`src/rtl/serial_mod_div_pkg.sv`:
```
// Shared types and helpers for the bit-serial constant-divisor engine.
package serial_mod_div_pkg;

    typedef enum logic [1:0] {
        IDLE  = 2'd0,
        SHIFT = 2'd1,
        DONE  = 2'd2
    } state_t;

    // Smallest width that can hold every remainder 0 .. divisor-1.
    function automatic int calc_rem_w(input int divisor);
        int w;
        w = 0;
        for (int i = 0; i < 31; i++) begin
            if ((64'd1 << i) < 64'(divisor)) begin
                w = i + 1;
            end
        end
        return w;
    endfunction

endpackage

```
`src/rtl/serial_mod_div_step.sv`:
```
// One remainder-FSM step: folds bit b into remainder r for a constant divisor.
module mod_step
    import serial_mod_div_pkg::*;
#(
    parameter int DIVISOR = 3,
    parameter int REM_W   = calc_rem_w(DIVISOR)
) (
    input  logic [REM_W-1:0] i_r,
    input  logic             i_b,
    output logic [REM_W-1:0] o_r_next,
    output logic             o_q
);

    localparam logic [REM_W:0] DIV_T = (REM_W+1)'(DIVISOR);

    // 2r+1 <= 2*DIVISOR-1 always fits in REM_W+1 bits, so one subtract suffices.
    logic [REM_W:0] w_t;
    assign w_t = {i_r, i_b};

    // Conditional subtract producing the next remainder and quotient bit.
    always_comb begin
        o_r_next = w_t[REM_W-1:0];
        o_q      = 1'b0;
        if (w_t >= DIV_T) begin
            o_r_next = REM_W'(w_t - DIV_T);
            o_q      = 1'b1;
        end else begin
            o_r_next = w_t[REM_W-1:0];
            o_q      = 1'b0;
        end
    end

endmodule

```
`src/rtl/serial_mod_div.sv`:
```
// Bit-serial MSB-first divide/modulo by a constant, valid/ready on both sides.
// Optional quotient-bit stream enabled by defining SERIAL_MOD_DIV_STREAM_EN.
module serial_mod_div
    import serial_mod_div_pkg::*;
#(
    parameter int WIDTH   = 8,
    parameter int DIVISOR = 3,
    parameter int REM_W   = calc_rem_w(DIVISOR)
) (
    input  logic             clk,
    input  logic             rst_n,
    input  logic             in_valid,
    output logic             in_ready,
    input  logic [WIDTH-1:0] in_data,
    output logic             out_valid,
    input  logic             out_ready,
    output logic [WIDTH-1:0] quo,
    output logic [REM_W-1:0] rem,
    output logic             divisible
`ifdef SERIAL_MOD_DIV_STREAM_EN
   ,output logic             q_bit,
    output logic             q_bit_valid
`endif
);

    localparam int CNT_W = $clog2(WIDTH);

    state_t             r_state;
    logic [WIDTH-1:0]   r_shift;
    logic [WIDTH-1:0]   r_quo;
    logic [REM_W-1:0]   r_rem;
    logic [CNT_W-1:0]   r_cnt;
    logic               r_out_valid;
    logic               r_divisible;
    logic [REM_W-1:0]   w_r_next;
    logic               w_q;
    logic               w_accept;

    assign in_ready  = (r_state == IDLE) || ((r_state == DONE) && out_ready);
    assign w_accept  = in_valid && in_ready;
    assign out_valid = r_out_valid;
    assign quo       = r_quo;
    assign rem       = r_rem;
    assign divisible = r_divisible;

    mod_step #(
        .DIVISOR (DIVISOR),
        .REM_W   (REM_W)
    ) u_step (
        .i_r      (r_rem),
        .i_b      (r_shift[WIDTH-1]),
        .o_r_next (w_r_next),
        .o_q      (w_q)
    );

    // Control FSM and datapath registers; DONE may reload directly for back-to-back words.
    always_ff @(posedge clk or negedge rst_n) begin
        if (!rst_n) begin
            r_state     <= IDLE;
            r_shift     <= {WIDTH{1'b0}};
            r_quo       <= {WIDTH{1'b0}};
            r_rem       <= {REM_W{1'b0}};
            r_cnt       <= {CNT_W{1'b0}};
            r_out_valid <= 1'b0;
            r_divisible <= 1'b0;
        end else begin
            case (r_state)
                IDLE: begin
                    if (w_accept) begin
                        r_shift     <= in_data;
                        r_rem       <= {REM_W{1'b0}};
                        r_cnt       <= CNT_W'(WIDTH - 1);
                        r_divisible <= 1'b0;
                        r_state     <= SHIFT;
                    end else begin
                        r_state     <= IDLE;
                    end
                end
                SHIFT: begin
                    r_shift <= {r_shift[WIDTH-2:0], 1'b0};
                    r_rem   <= w_r_next;
                    r_quo   <= {r_quo[WIDTH-2:0], w_q};
                    r_cnt   <= r_cnt - CNT_W'(1);
                    if (r_cnt == {CNT_W{1'b0}}) begin
                        r_state     <= DONE;
                        r_out_valid <= 1'b1;
                        r_divisible <= (w_r_next == {REM_W{1'b0}});
                    end else begin
                        r_state     <= SHIFT;
                    end
                end
                DONE: begin
                    if (out_ready) begin
                        r_out_valid <= 1'b0;
                        if (in_valid) begin
                            r_shift     <= in_data;
                            r_rem       <= {REM_W{1'b0}};
                            r_cnt       <= CNT_W'(WIDTH - 1);
                            r_divisible <= 1'b0;
                            r_state     <= SHIFT;
                        end else begin
                            r_state     <= IDLE;
                        end
                    end else begin
                        r_state <= DONE;
                    end
                end
                default: begin
                    r_state     <= IDLE;
                    r_out_valid <= 1'b0;
                end
            endcase
        end
    end

`ifdef SERIAL_MOD_DIV_STREAM_EN
    logic r_q_bit;
    logic r_q_bit_valid;

    assign q_bit       = r_q_bit;
    assign q_bit_valid = r_q_bit_valid;

    // Registered copy of each SHIFT cycle's quotient bit, MSB first.
    always_ff @(posedge clk or negedge rst_n) begin
        if (!rst_n) begin
            r_q_bit       <= 1'b0;
            r_q_bit_valid <= 1'b0;
        end else if (r_state == SHIFT) begin
            r_q_bit       <= w_q;
            r_q_bit_valid <= 1'b1;
        end else begin
            r_q_bit_valid <= 1'b0;
        end
    end
`endif

endmodule

```
`config.mk`:
```
export PLATFORM = ihp-sg13g2
export DESIGN_NAME = serial_mod_div
export DESIGN_NICKNAME = d
export VERILOG_FILES = /design/src/rtl/serial_mod_div_pkg.sv /design/src/rtl/serial_mod_div_step.sv /design/src/rtl/serial_mod_div.sv
export SDC_FILE = /design/constraint.sdc
export NUM_CORES = 1
export LEC_CHECK = 0
export ABC_AREA = 1
export CELL_PAD_IN_SITES_DETAIL_PLACEMENT = 1
export CELL_PAD_IN_SITES_GLOBAL_PLACEMENT = 1
export CORE_MARGIN = 35
export CORE_UTILIZATION = 42
export CTS_CLUSTER_SIZE = 8
export DETAILED_ROUTE_END_ITERATION = 10
export DONT_BUFFER_PORTS = 1
export GPL_TIMING_DRIVEN = 0
export PLACE_DENSITY_LB_ADDON = 0.1
export SETUP_SLACK_MARGIN = 0.4
export SLEW_MARGIN = 15
export SYNTH_ARGS = -nofsm -noshare
export SYNTH_HDL_FRONTEND = slang
export SYNTH_SLANG_ARGS = --single-unit
```
`constraint.sdc`:
```
create_clock -name clk -period 1 [get_ports clk]
set_clock_uncertainty 0.15 [all_clocks]
set_input_delay 0.1 -clock clk [delete_from_list [all_inputs] [get_ports clk]]
set_output_delay 0.1 -clock clk [all_outputs]
set_load 0.02 [all_outputs]
```
Yosys cells after proc, flatten, opt, wreduce, memory -nomap -nowiden
Index checks and enable logic that the tools add are counted.
{"block": "op_classes", "add_sub_neg": 2, "mul": 0, "div_mod_pow": 0, "n_lt_le_gt_ge": 1, "n_eq_ne": 6, "shift": 0, "muxes": 27, "n_bitwise": 1, "reduce_logical": 10}
{"cell": "$mux W8", "count": 3}
{"cell": "$pmux W8 S3", "count": 1}
{"cell": "$mux W2", "count": 6}
{"cell": "$pmux W2 S3", "count": 2}
{"cell": "$mux W1", "count": 9}
{"cell": "$mux W3", "count": 3}
{"cell": "$pmux W3 S3", "count": 1}
{"cell": "$ne A2 B2 Y1 const B", "count": 4}
{"cell": "$pmux W1 S3", "count": 2}
{"cell": "$reduce_and A5 Y1", "count": 1}
{"cell": "$logic_not A2 Y1", "count": 2}
{"cell": "$reduce_and A4 Y1", "count": 1}
{"cell": "$ge A3 B2 Y1 const B", "count": 1}
{"cell": "$logic_not A3 Y1", "count": 1}
{"cell": "$reduce_and A3 Y1", "count": 1}
{"cell": "$reduce_bool A3 Y1", "count": 1}
{"cell": "$sub A3 B1 Y3 const B", "count": 1}
{"cell": "$eq A2 B1 Y1 const B", "count": 1}
{"cell": "$eq A2 B2 Y1 const B", "count": 1}
{"cell": "$logic_and A1 B1 Y1", "count": 2}
{"cell": "$sub A2 B2 Y2 const B", "count": 1}
{"cell": "$logic_or A1 B1 Y1", "count": 1}
{"cell": "$not A1 Y1", "count": 1}
{"block": "totals", "ff_bits": 25, "latchBits": 0, "mem_bits_rw": 0, "rom_bits": 0, "input_bits": 12, "mem_count": 0}

Logic depth before layout (Yosys ltp)
Gate-level depths: netlist of the first run.
{"block": "depth", "depth_word": 6, "ltp_mapped": 8, "depth_no_buf": 8}

Cells and area by module
From an unflattened synthesis of the first run, not the netlist that was laid out.
{"block": "unflattened", "cells_unflattened": 125, "hier_area_um2": 2175.4}
{"mod": "serial_mod_div", "n_inst": 1, "cells_each": 119, "area_each_um2": 2113.7, "seq_area_each_um2": 1224.7}
{"mod": "mod_step", "n_inst": 1, "cells_each": 6, "area_each_um2": 61.7, "seq_area_each_um2": 0.0}

Worst setup path before layout of the first run
Ideal clock, no wire load.
{"block": "synth_path", "path_type": "reg-to-reg", "start": "register r_state[1]", "end": "register r_cnt[2]", "arrival_ns": 0.650, "slack_ns": 0.078, "stages_incl_launch_ff": 8, "path_buffers": 1, "path_cell_list": "dfrbpq_1 inv_4 nand2_2 nand2_2 nand2_2 buf_8 o21ai_1 nand2_1"}
{"block": "synth_between", "elab_chain_cells": 6, "elab_cells_between_ends": 12}
{"element": "from (decl)", "line_no": "serial_mod_div.sv:28", "text": "state_t r_state;"}
{"element": "from (signal assigned)", "line_no": "serial_mod_div.sv:59", "text": "r_state <= IDLE;"}
{"element": "from (signal assigned)", "line_no": "serial_mod_div.sv:74", "text": "r_state <= SHIFT;"}
{"element": "from (signal assigned)", "line_no": "serial_mod_div.sv:76", "text": "r_state <= IDLE;"}
{"element": "$eq A2 B2 Y1", "line_no": "serial_mod_div.sv:39, serial_mod_div.sv:67"}
{"element": "$logic_and A1 B1 Y1", "line_no": "serial_mod_div.sv:39", "text": "assign in_ready = (r_state == IDLE) || ((r_state == DONE) && out_ready);"}
{"element": "$logic_or A1 B1 Y1", "line_no": "serial_mod_div.sv:39"}
{"element": "$logic_and A1 B1 Y1", "line_no": "serial_mod_div.sv:40", "text": "assign w_accept = in_valid && in_ready;"}
{"element": "$ne A2 B2 Y1 (no line)"}
{"element": "$reduce_and A4 Y1 (no line)"}
{"element": "to (signal assigned)", "line_no": "serial_mod_div.sv:63", "text": "r_cnt <= {CNT_W{1'b0}};"}
{"element": "to (signal assigned)", "line_no": "serial_mod_div.sv:72", "text": "r_cnt <= CNT_W'(WIDTH - 1);"}
{"element": "to (signal assigned)", "line_no": "serial_mod_div.sv:83", "text": "r_cnt <= r_cnt - CNT_W'(1);"}
{"element": "to (decl)", "line_no": "serial_mod_div.sv:32", "text": "logic [CNT_W-1:0] r_cnt;"}
Parallel ways exist; a longest one is shown, timed or not.
A chain may end at the register's enable or synchronous reset.

Worst setup path after layout of the first run
{"block": "layout_path", "start": "register r_state[1]", "end": "register r_shift[6]"}
{"block": "layout_between", "elab_chain_cells": 6, "elab_cells_between_ends": 12}
{"element": "$eq A2 B2 Y1", "line_no": "serial_mod_div.sv:39, serial_mod_div.sv:67"}
{"element": "$logic_and A1 B1 Y1", "line_no": "serial_mod_div.sv:39"}
{"element": "$logic_or A1 B1 Y1", "line_no": "serial_mod_div.sv:39"}
{"element": "$logic_and A1 B1 Y1", "line_no": "serial_mod_div.sv:40"}
{"element": "$ne A2 B2 Y1 (no line)"}
{"element": "$reduce_and A4 Y1 (no line)"}
{"element": "to (signal assigned)", "line_no": "serial_mod_div.sv:60", "text": "r_shift <= {WIDTH{1'b0}};"}
{"element": "to (signal assigned)", "line_no": "serial_mod_div.sv:70", "text": "r_shift <= in_data;"}
{"element": "to (signal assigned)", "line_no": "serial_mod_div.sv:80", "text": "r_shift <= {r_shift[WIDTH-2:0], 1'b0};"}
{"element": "to (decl)", "line_no": "serial_mod_div.sv:29", "text": "logic [WIDTH-1:0] r_shift;"}
Parallel ways exist; a longest one is shown, timed or not.

==> results by group, run 1 <==
Run status
  – Outcome: finished, violations left
  – Failing checks: hold timing, setup timing

Layout
  – Share of post-route cells with drive strength above 1: 35.8%
  – Area growth from synthesis to layout: 33.5%
  – Nets: 176
  – Post-route insts no fill: 165
  – Fill cell count: 304
  – Ant diodes: 0
  – Util after Layout: 59.3%

Min path
  – HP Class: in2async

CTS
  – Clock buffer depth: 2
  – Clk slew on worst S/H paths: 0.05 ns
  – CTS buffer count: 5
  – Clock root buffer: buf_4
  – Clock Latency Late Sink: 0.19 ns
  – CTS tree: built
  – CTS H-tree depth: 2
  – Clock Sinks: 25

Pwr
  – Leakage: 135 nW
  – Comb power frac: 45.0%
  – Worst vdd ir: 12.4 mV
  – NetSw: 1.50 mW
  – Power Density: 1800 mW/mm^2
  – Internal power: 3.68 mW
  – Clock power frac: 8.0%
  – Seq pwr share: 47.0%
  – Sw frac: 28.9%

Drt
  – Metal2 WL: 2420 um
  – Residual DRC count: 0
  – Avg WL per Cell: 28.2 um
  – Routed vias/inst: 5.73
  – Drt pass-1 iters: 4
  – Via count: 945
  – DR iter-0 viols: 31
  – WL final: 4660 um
  – Metal4 WL: 22 um
  – Final antenna-violating net count: 0
  – DR WL Metal3: 2210 um

Synthesis
  – Count leader, synth: nand2_1
  – Largest family of logic cells by synthesized area: simple AND/OR/NAND/NOR gates
  – Top-area cell type share of the netlist area: 56.6%
  – Yosys warns: 1
  – Area contributors post-synth: dfrbpq_1 (57%), o21ai_1 (11%), nand2_1 (9.1%)
  – Syn Nets: 137
  – Seq/Total Area, Yosys: 56.6%
  – Synth top cells by count: nand2_1 (27), o21ai_1 (26), dfrbpq_1 (25)
  – Area leader, netlist: dfrbpq_1
  – Synthesized area per cell: 17.3 um^2
  – Xor and xnor area share after synthesis: 0%
  – Post-synthesis mux area share: 3.36%
  – Distinct cell type count after synthesis: 18
  – Seq cells post-synth: 25
  – Post-Synthesis Cells: 125
  – Post-synthesis simple-gate area fraction: 17.5%
  – Main synth FF type: dfrbpq_1
  – Post-synthesis compound-gate area fraction: 13.3%
  – Synth Cell Area: 0.00216 mm^2

Setup path
  – CP startpoint kind: flip-flop
  – Crit Path Max Fanout: 8
  – Crit path kind: reg2reg
  – Worst path most repeated cell: buf_16
  – CP arrival: 1.00 ns
  – Crit path max-delay family: buffers and inverters
  – Crit path largest cell delay: 0.21 ns
  – Bufs and invs on worst path: 5
  – CP Cell Sequence: inv_4 -> nand2_2 -> buf_8 -> buf_16 -> buf_16 -> buf_16 -> o21ai_1 -> o21ai_1
  – Stages on worst setup path: 8
  – Worst Path Required: 0.93 ns
  – Slowest CP cell: dfrbpq_2
  – Worst R2R Path Depth: 8
  – Critical Path Sink Type: flip-flop

STA
  – F_max: 935 MHz
  – Max-fanout violation count: 0
  – Setup ws final: -0.0699 ns
  – Unrepaired setup endpoints after global routing: true
  – Post-layout minimum cycle time: 1.07 ns
  – Final setup violation count: 21
  – Final worst-path cycle share: 107%
  – Slew Viols, Final: 0
  – Final Hold Violating Endpoints: 35
  – Final hold slack: -0.147 ns
  – Worst-margin pin slew: 0.151 ns
  – Slew headroom: 94.0%

Placed design
  – Dpl cells: 130
  – RePlAce Congestion: 0.493
  – Port bufs: 0
  – DPL Wire Length: 3200 um

Floorplanning
  – Rows: 18
  – Die Ht: 142 um
  – Die span in x: 142 um
  – N_taps: 0
  – Std-Cell Core Area: 0.00487 mm^2
  – I/O pins: 25
  – Die Area: 0.0201 mm^2
  – Initial core utilization: 44.4%

Global routing
  – Global-route wire length before repair: 6820 um
  – Overflow left after global routing: 0
  – Largest net degree at the start of global routing: 26
  – Vias in the first global route: 1005
  – Initial antenna violation count: 0
  – Total GRT Usage: 3.11%

Flow run
  – Max_cap viols: 0
-- registers in the layout, summed over array words and instances (netlist names) --
name / flops
quo: 8
r_shift: 8
r_cnt: 3
r_state: 2
rem: 2
divisible: 1
out_valid: 1
-- area by class of cell --
cell class                      instances  area (um^2)  area share [%]
Timing Repair Buffer                   32          513            17.8
Multi-Input combinational cell         81          778            27.0
Clock buffer                            5         72.6            2.51
Clock inverter                          3         16.3           0.566
Inverter                               14         94.3            3.27
Buffer                                  5          161            5.59
Sequential cell                        25         1250            43.3
-- cell usage in the layout (no fill, tap or decap), drive strengths merged --
master  count
nor2b       1
a22oi       2
mux2        4
inv        17
nand3       3
o21ai      26
nor2        4
nand2b      8
dfrbpq     25
a21o        1
nand2      30
buf        42
a21oi       2
-- power by group through the flow --
| stage | registers (mW) | logic [mW] | clock network [mW] |
|---|---|---|---|
| global placement | 2.42 | 1.34 | 0 |
| finish | 2.44 | 2.33 | 0.416 |
| CTS | 2.46 | 2.14 | 0.430 |
| detailed placement | 2.43 | 1.45 | 0 |
| floorplan | 2.33 | 1.16 | 0 |
| global route | 2.49 | 2.51 | 0.468 |
-- stage by stage --
stage / hold WS, ns / setup WS [ns] / area (um^2) / setup TNS (ns) / total power [mW]
2_1_floorplan: 0.0470 / 0.0965 / 2230 / 0 / 3.49
3_3_place_gp: 0.0637 / 0.0202 / 2230 / 0 / 3.77
3_5_place_dp: 0.0652 / -0.467 / 2270 / -7.00 / 3.88
4_1_cts: -0.146 / -0.0836 / 2780 / -0.739 / 5.03
5_1_grt: -0.157 / -0.144 / 2890 / -2.25 / 5.47
6_report: -0.147 / -0.0699 / 2890 / -0.861 / 5.18
-- cells by family after synthesis --
logic type	count (synthesis)
mux	4
flops	25
buf+inv	19
simple gates	46
compound gates	31
-- what timing repair did --
item	in CTS	in global routing
endpoints found under the setup margin	38	38
gates cloned	0	0
resized for setup	42	11
setup buffers	23	4
pin swaps	17	11
endpoints found under the hold margin	35	35
-- worst reg2reg max path, stage delays in order, from the launching register on --
cell and delay (ns):
dfrbpq_2 0.21, inv_4 0.03, nand2_2 0.08, buf_8 0.10, buf_16 0.08, buf_16 0.07, buf_16 0.07, o21ai_1 0.08
o21ai_1 0.08
-- final timing paths --
check / from / end / slack (ns)
min: rst_n / r_shift[0] / -0.15
min in group clk: in_data[0] / r_shift[0] / -0.14
max in group asynchronous: rst_n / r_shift[4] / 0.82
max reg2reg: r_state[1] / r_shift[6] / -0.07
max: r_state[1] / r_shift[6] / -0.07
min reg2reg: r_shift[2] / r_shift[2] / 0.15
-- per-layer routing --
metal / global-route usage [%] / share of wire, %
Metal2: 6.93 / 52
Metal3: 5.63 / 48
Metal4: 0 / 0.47
Metal5: 0 / 0
Note: power is estimated with default switching activity, not from simulation.
==> run 2: changes to the inputs <==
- RECOVER_POWER: default -> 100
==> results by group, run 2 (same netlist as run 1, synthesis figures left out) <==
Run status
  – Outcome: finished, violations left
  – Failing checks: hold timing, setup timing

Setup path
  – Worst r2r dst: r_shift[6]
  – Critical Path Sink Type: flip-flop
  – Crit Path Max Fanout: 8 (unchanged)
  – Worst R2R Setup Slack: -0.07 ns (about the same)
  – Crit path kind: reg2reg
  – CP startpoint kind: flip-flop
  – Reg-to-Reg Start: r_state[1]
  – CP arrival: 1.00 ns (about the same)
  – Worst R2R Path Depth: 8 (unchanged)
  – Worst Path Required: 0.93 ns (about the same)

Layout
  – Ant diodes: 0 (unchanged)
  – Post-route cell area: 0.00288 mm^2 (-0.19%)
  – Most frequent cells in the layout: o21ai_1 (26), nand2_1 (20), buf_1 (17)
  – Area growth from synthesis to layout: 33.2%
  – Most common cell after layout, fill and taps aside: o21ai_1
  – Util after Layout: 59.2% (-0.11 points)
  – Nets: 176 (unchanged)
  – Share of post-route cells with drive strength above 1: 33.9% (-1.8 points)

Floorplanning
  – Die Ht: 142 um (unchanged)
  – Die span in x: 142 um (unchanged)
  – Die Area: 0.0201 mm^2 (unchanged)
  – Std-Cell Core Area: 0.00487 mm^2 (unchanged)
  – Rows: 18 (unchanged)
  – I/O pins: 25 (unchanged)
  – Initial core utilization: 44.4% (unchanged)
  – N_taps: 0 (unchanged)

Drt
  – Drt pass-1 iters: 4 (unchanged)
  – DR iter-0 viols: 31 (unchanged)
  – Via count: 945 (unchanged)
  – Avg WL per Cell: 28.2 um (about the same)
  – Final antenna-violating net count: 0 (unchanged)
  – Residual DRC count: 0 (unchanged)
  – Routed vias/inst: 5.73 (unchanged)
  – WL final: 4660 um (about the same)

STA
  – Unrepaired setup endpoints after global routing: true
  – Final Hold Violating Endpoints: 35 (unchanged)
  – Slew Viols, Final: 0 (unchanged)
  – Max-fanout violation count: 0 (unchanged)
  – F_max: 935 MHz (about the same)
  – Slew headroom: 94.0% (unchanged)
  – Setup ws final: -0.0699 ns (+0.00000250 ns)
  – Post-layout minimum cycle time: 1.07 ns (-0.00000250 ns)
  – Final hold slack: -0.147 ns (+0.00000300 ns)
  – Final setup violation count: 21 (unchanged)
  – Worst-margin pin slew: 0.151 ns (unchanged)
  – Final worst-path cycle share: 107% (about the same)

Global routing
  – Global-route wire length before repair: 6820 um (unchanged)
  – Overflow left after global routing: 0 (unchanged)
  – Total GRT Usage: 3.11% (unchanged)
  – Vias in the first global route: 1005 (unchanged)
  – Largest net degree at the start of global routing: 26 (unchanged)
  – Initial antenna violation count: 0 (unchanged)

Placed design
  – Port bufs: 0 (unchanged)
  – Post-DP Area: 0.00227 mm^2 (unchanged)
  – RePlAce Congestion: 0.493 (unchanged)
  – DPL Wire Length: 3200 um (unchanged)
  – Setup WS pre-CTS: -0.467 ns (unchanged)

Pwr
  – Worst vdd ir: 12.5 mV (+0.35%)
  – Leakage: 135 nW (-0.15%)
  – Power Density: 1790 mW/mm^2 (about the same)

CTS
  – CTS tree: built
  – Clock Latency Late Sink: 0.19 ns (about the same)
  – Clock buffer depth: 2 (unchanged)
  – CTS buffer count: 5 (unchanged)
  – Clock root buffer: buf_4
  – CTS H-tree depth: 2 (unchanged)
  – Clk slew on worst S/H paths: 0.05 ns (about the same)
  – Clock Sinks: 25 (unchanged)

Flow run
  – Max_cap viols: 0 (unchanged)

Min path
  – HP Class: in2async
## run 2: cell types whose count changed in the layout (fill, tap and decap cells not counted)
cell,before,now
dfrbpq_1,11,14
dfrbpq_2,14,11
## run 2: repair_timing
action	4_1_cts	5_1_grt
setup buffers	23	4
pin swaps	17	11
endpoints found under the setup margin	38	38
endpoints found under the hold margin	35	35
resized for setup	42	11
## run 2: cell type report
| type | instances | area, um^2 |
|---|---|---|
| Fill cell | 307 | 1980 |
| Clock buffer | 5 | 72.6 |
| Sequential cell | 25 | 1240 |
| Timing Repair Buffer | 32 | 513 |
| Buffer | 5 | 161 |
| Clock inverter | 3 | 16.3 |
| Multi-Input combinational cell | 81 | 778 |
| Inverter | 14 | 94.3 |
## run 2: how the worst max path moves through the flow
stage,startpoint,end,slack (ns),cells after the start
after floorplan,r_state[1],r_cnt[2],0.1,7
after global placement,r_state[1],r_cnt[2],0.02,7
after detailed placement,r_state[1],r_shift[6],-0.47,8
after CTS,r_state[0],r_shift[6],-0.08,7
after global routing,r_state[1],r_cnt[2],-0.14,8
final,r_state[1],r_shift[6],-0.07,8
## run 2: power by group
group	internal, mW	total [mW]	switching (mW)
logic	1.41	2.33	0.918
clock network	0.194	0.416	0.222
registers	2.07	2.43	0.360
## run 2: worst max-delay path, stage by stage, from the launching register on
cell and delay (ns):
dfrbpq_2 0.21, inv_4 0.03, nand2_2 0.08, buf_8 0.10
buf_16 0.08, buf_16 0.07, buf_16 0.07, o21ai_1 0.08
o21ai_1 0.08
## run 2: metrics by stage
stage	total power, mW	std cells	setup TNS (ns)
floorplan	3.49	125	0
global placement	3.77	125	0
detailed placement	3.88	130	-7.00
CTS	5.03	161	-0.739
global route	5.46	165	-2.25
finish	5.17	165	-0.865
## run 2: metal layers
| metal | wire length, um | global-route usage (%) | up-vias | part of all wire [%] |
|---|---|---|---|---|
| Metal1 | - | - | 503 | - |
| Metal2 | 2420 | 6.93 | 434 | 52 |
| Metal3 | 2210 | 5.63 | 8 | 47 |
| Metal4 | 24 | 0 | 0 | 0.52 |
| Metal5 | 0 | 0 | - | 0 |
==> run 3: changes to the inputs <==
- CELL_PAD_IN_SITES_DETAIL_PLACEMENT: 1 -> 0
==> results by group, run 3 (same netlist as run 1, synthesis figures left out) <==
Placed design
  – DPL Wire Length: 3020 um (-5.6%)
  – Dpl cells: 130 (unchanged)
  – RePlAce Congestion: 0.493 (unchanged)
  – Port bufs: 0 (unchanged)

Setup path
  – CP startpoint kind: flip-flop
  – Worst r2r dst: r_shift[4]
  – CP arrival: 1.05 ns (+0.05 ns)
  – Crit path largest cell delay: 0.21 ns (about the same)
  – Crit Path Max Fanout: 4 (-4)
  – Crit path from: r_state[1]
  – Slowest CP cell: dfrbpq_2
  – Critical Path Sink Type: flip-flop
  – Worst R2R Path Depth: 8 (unchanged)
  – Worst R2R Setup Slack: -0.12 ns (-0.05 ns)
  – Worst Path Required: 0.93 ns (about the same)
  – CP Cell Sequence: inv_4 -> nand2_2 -> buf_8 -> buf_16 -> buf_16 -> buf_8 -> o21ai_1 -> o21ai_1
  – Crit path kind: reg2reg
  – Reg-to-Reg Start: r_state[1]

Pwr
  – Power Density: 1790 mW/mm^2 (about the same)
  – Leakage: 150 nW (+11%)
  – Worst vdd ir: 11.8 mV (-5.6%)
  – Total power: 5.09 mW (-1.5%)

STA
  – Worst-margin pin slew: 0.191 ns (+0.0398 ns)
  – Final setup violation count: 22 (+4.8%)
  – Final hold slack: -0.153 ns (-0.00603 ns)
  – Setup TNS: -0.924 ns (-0.0584 ns)
  – Setup ws final: -0.116 ns (-0.0457 ns)
  – Post-layout minimum cycle time: 1.12 ns (+0.0457 ns)
  – Final worst-path cycle share: 112% (+4.6 points)
  – Slew headroom: 92.4% (-1.6 points)
  – Max-fanout violation count: 0 (unchanged)
  – F_max: 896 MHz (-4.1%)
  – Slew Viols, Final: 0 (unchanged)
  – Unrepaired setup endpoints after global routing: true
  – Final Hold Violating Endpoints: 34 (-2.9%)

Min path
  – HP Class: in2async

Drt
  – Avg WL per Cell: 27.8 um (-1.6%)
  – Drt pass-1 iters: 3 (-1)
  – DR iter-0 viols: 57 (+84%)
  – Via count: 915 (-3.2%)
  – Routed vias/inst: 5.75 (+0.48%)
  – Final antenna-violating net count: 0 (unchanged)
  – WL final: 4420 um (-5.2%)
  – Residual DRC count: 0 (unchanged)

Global routing
  – Vias in the first global route: 970 (-3.5%)
  – Overflow left after global routing: 0 (unchanged)
  – Total GRT Usage: 2.98% (-0.13 points)
  – Global-route wire length before repair: 6460 um (-5.3%)
  – Initial antenna violation count: 0 (unchanged)
  – Largest net degree at the start of global routing: 26 (unchanged)

Floorplanning
  – I/O pins: 25 (unchanged)
  – Rows: 18 (unchanged)
  – Die span in x: 142 um (unchanged)
  – Die Area: 0.0201 mm^2 (unchanged)
  – Std-Cell Core Area: 0.00487 mm^2 (unchanged)
  – Initial core utilization: 44.4% (unchanged)
  – N_taps: 0 (unchanged)
  – Die Ht: 142 um (unchanged)

Layout
  – Area growth from synthesis to layout: 31.3%
  – Util after Layout: 58.4% (-0.86 points)
  – Fill cell count: 266 (-13%)
  – Most common cell after layout, fill and taps aside: o21ai_1
  – Nets: 170 (-3.4%)
  – Ant diodes: 0 (unchanged)
  – Post-route insts no fill: 159 (-3.6%)
  – Most frequent cells in the layout: o21ai_1 (26), dfrbpq_1 (22), nand2_2 (16)
  – Share of post-route cells with drive strength above 1: 33.3% (-0.61 points)

CTS
  – CTS tree: built
  – Clock buffer depth: 2 (unchanged)
  – Clock Latency Late Sink: 0.19 ns (about the same)
  – Clock Sinks: 25 (unchanged)
  – Clk slew on worst S/H paths: 0.05 ns (about the same)
  – CTS H-tree depth: 2 (unchanged)
  – CTS buffer count: 5 (unchanged)
  – Clock root buffer: buf_4

Run status
  – Outcome: finished, violations left
  – Failing checks: hold timing, setup timing

Flow run
  – Max_cap viols: 0 (unchanged)
## run 3: power breakdown
group / total (mW) / internal, mW / switching [mW]
sequential: 2.41 / 2.04 / 0.376
combinational: 2.26 / 1.37 / 0.890
clock: 0.421 / 0.194 / 0.227
## run 3: area by class of cell
type                    instances  area (um^2)  share of cell area, %
plain buffers                   5          161                   5.69
clock buffers                   5         72.6                   2.56
clock inverters                 3         16.3                  0.575
inverters                      14         94.3                   3.32
multi-input cells              81          795                   28.0
flip-flops and latches         25         1230                   43.3
repair buffers                 26          470                   16.5
## run 3: how the worst max path moves through the flow
stage | slack, ns | cells after the start | to
after global placement | 0.02 | 7 | r_cnt[2]
after detailed placement | -0.46 | 7 | quo[6]
final | -0.12 | 8 | r_shift[4]
after CTS | -0.07 | 7 | r_shift[7]
after global routing | -0.17 | 8 | r_shift[4]
after floorplan | 0.1 | 7 | r_cnt[2]
## run 3: per-stage QoR
stage	area [um^2]	hold slack [ns]	setup WS, ns
after detailed placement	2270	0.0650	-0.456
after floorplan	2230	0.0470	0.0965
after global routing	2840	-0.160	-0.170
after CTS	2780	-0.137	-0.0705
final	2840	-0.153	-0.116
after global placement	2230	0.0637	0.0202
## run 3: worst max-delay path, delay by kind of cell, from the launching register on
| kind | cells | cell delay, ns |
|---|---|---|
| buffers and inverters | 5 | 0.35 |
| flip-flops | 1 | 0.21 |
| AO/OA/AOI/OAI | 2 | 0.22 |
| AND/OR/NAND/NOR | 1 | 0.08 |
## run 3: layer usage
layer   GRT usage [%]  vias up  wire length (um)  part of all wire, %
Metal1              -      495                 -                    -
Metal2           6.78      412              2330                   53
Metal3           5.28        8              2060                   47
Metal4              0        0                26                 0.59
Metal5              0        -                 0                    0
## run 3: timing repair
item / CTS / global route
pin swaps: 13 / 7
setup buffers: 21 / 0
resized for setup: 44 / 16
setup endpoints to repair: 38 / 38
endpoints found under the hold margin: 35 / 35
gates cloned: 0 / 0
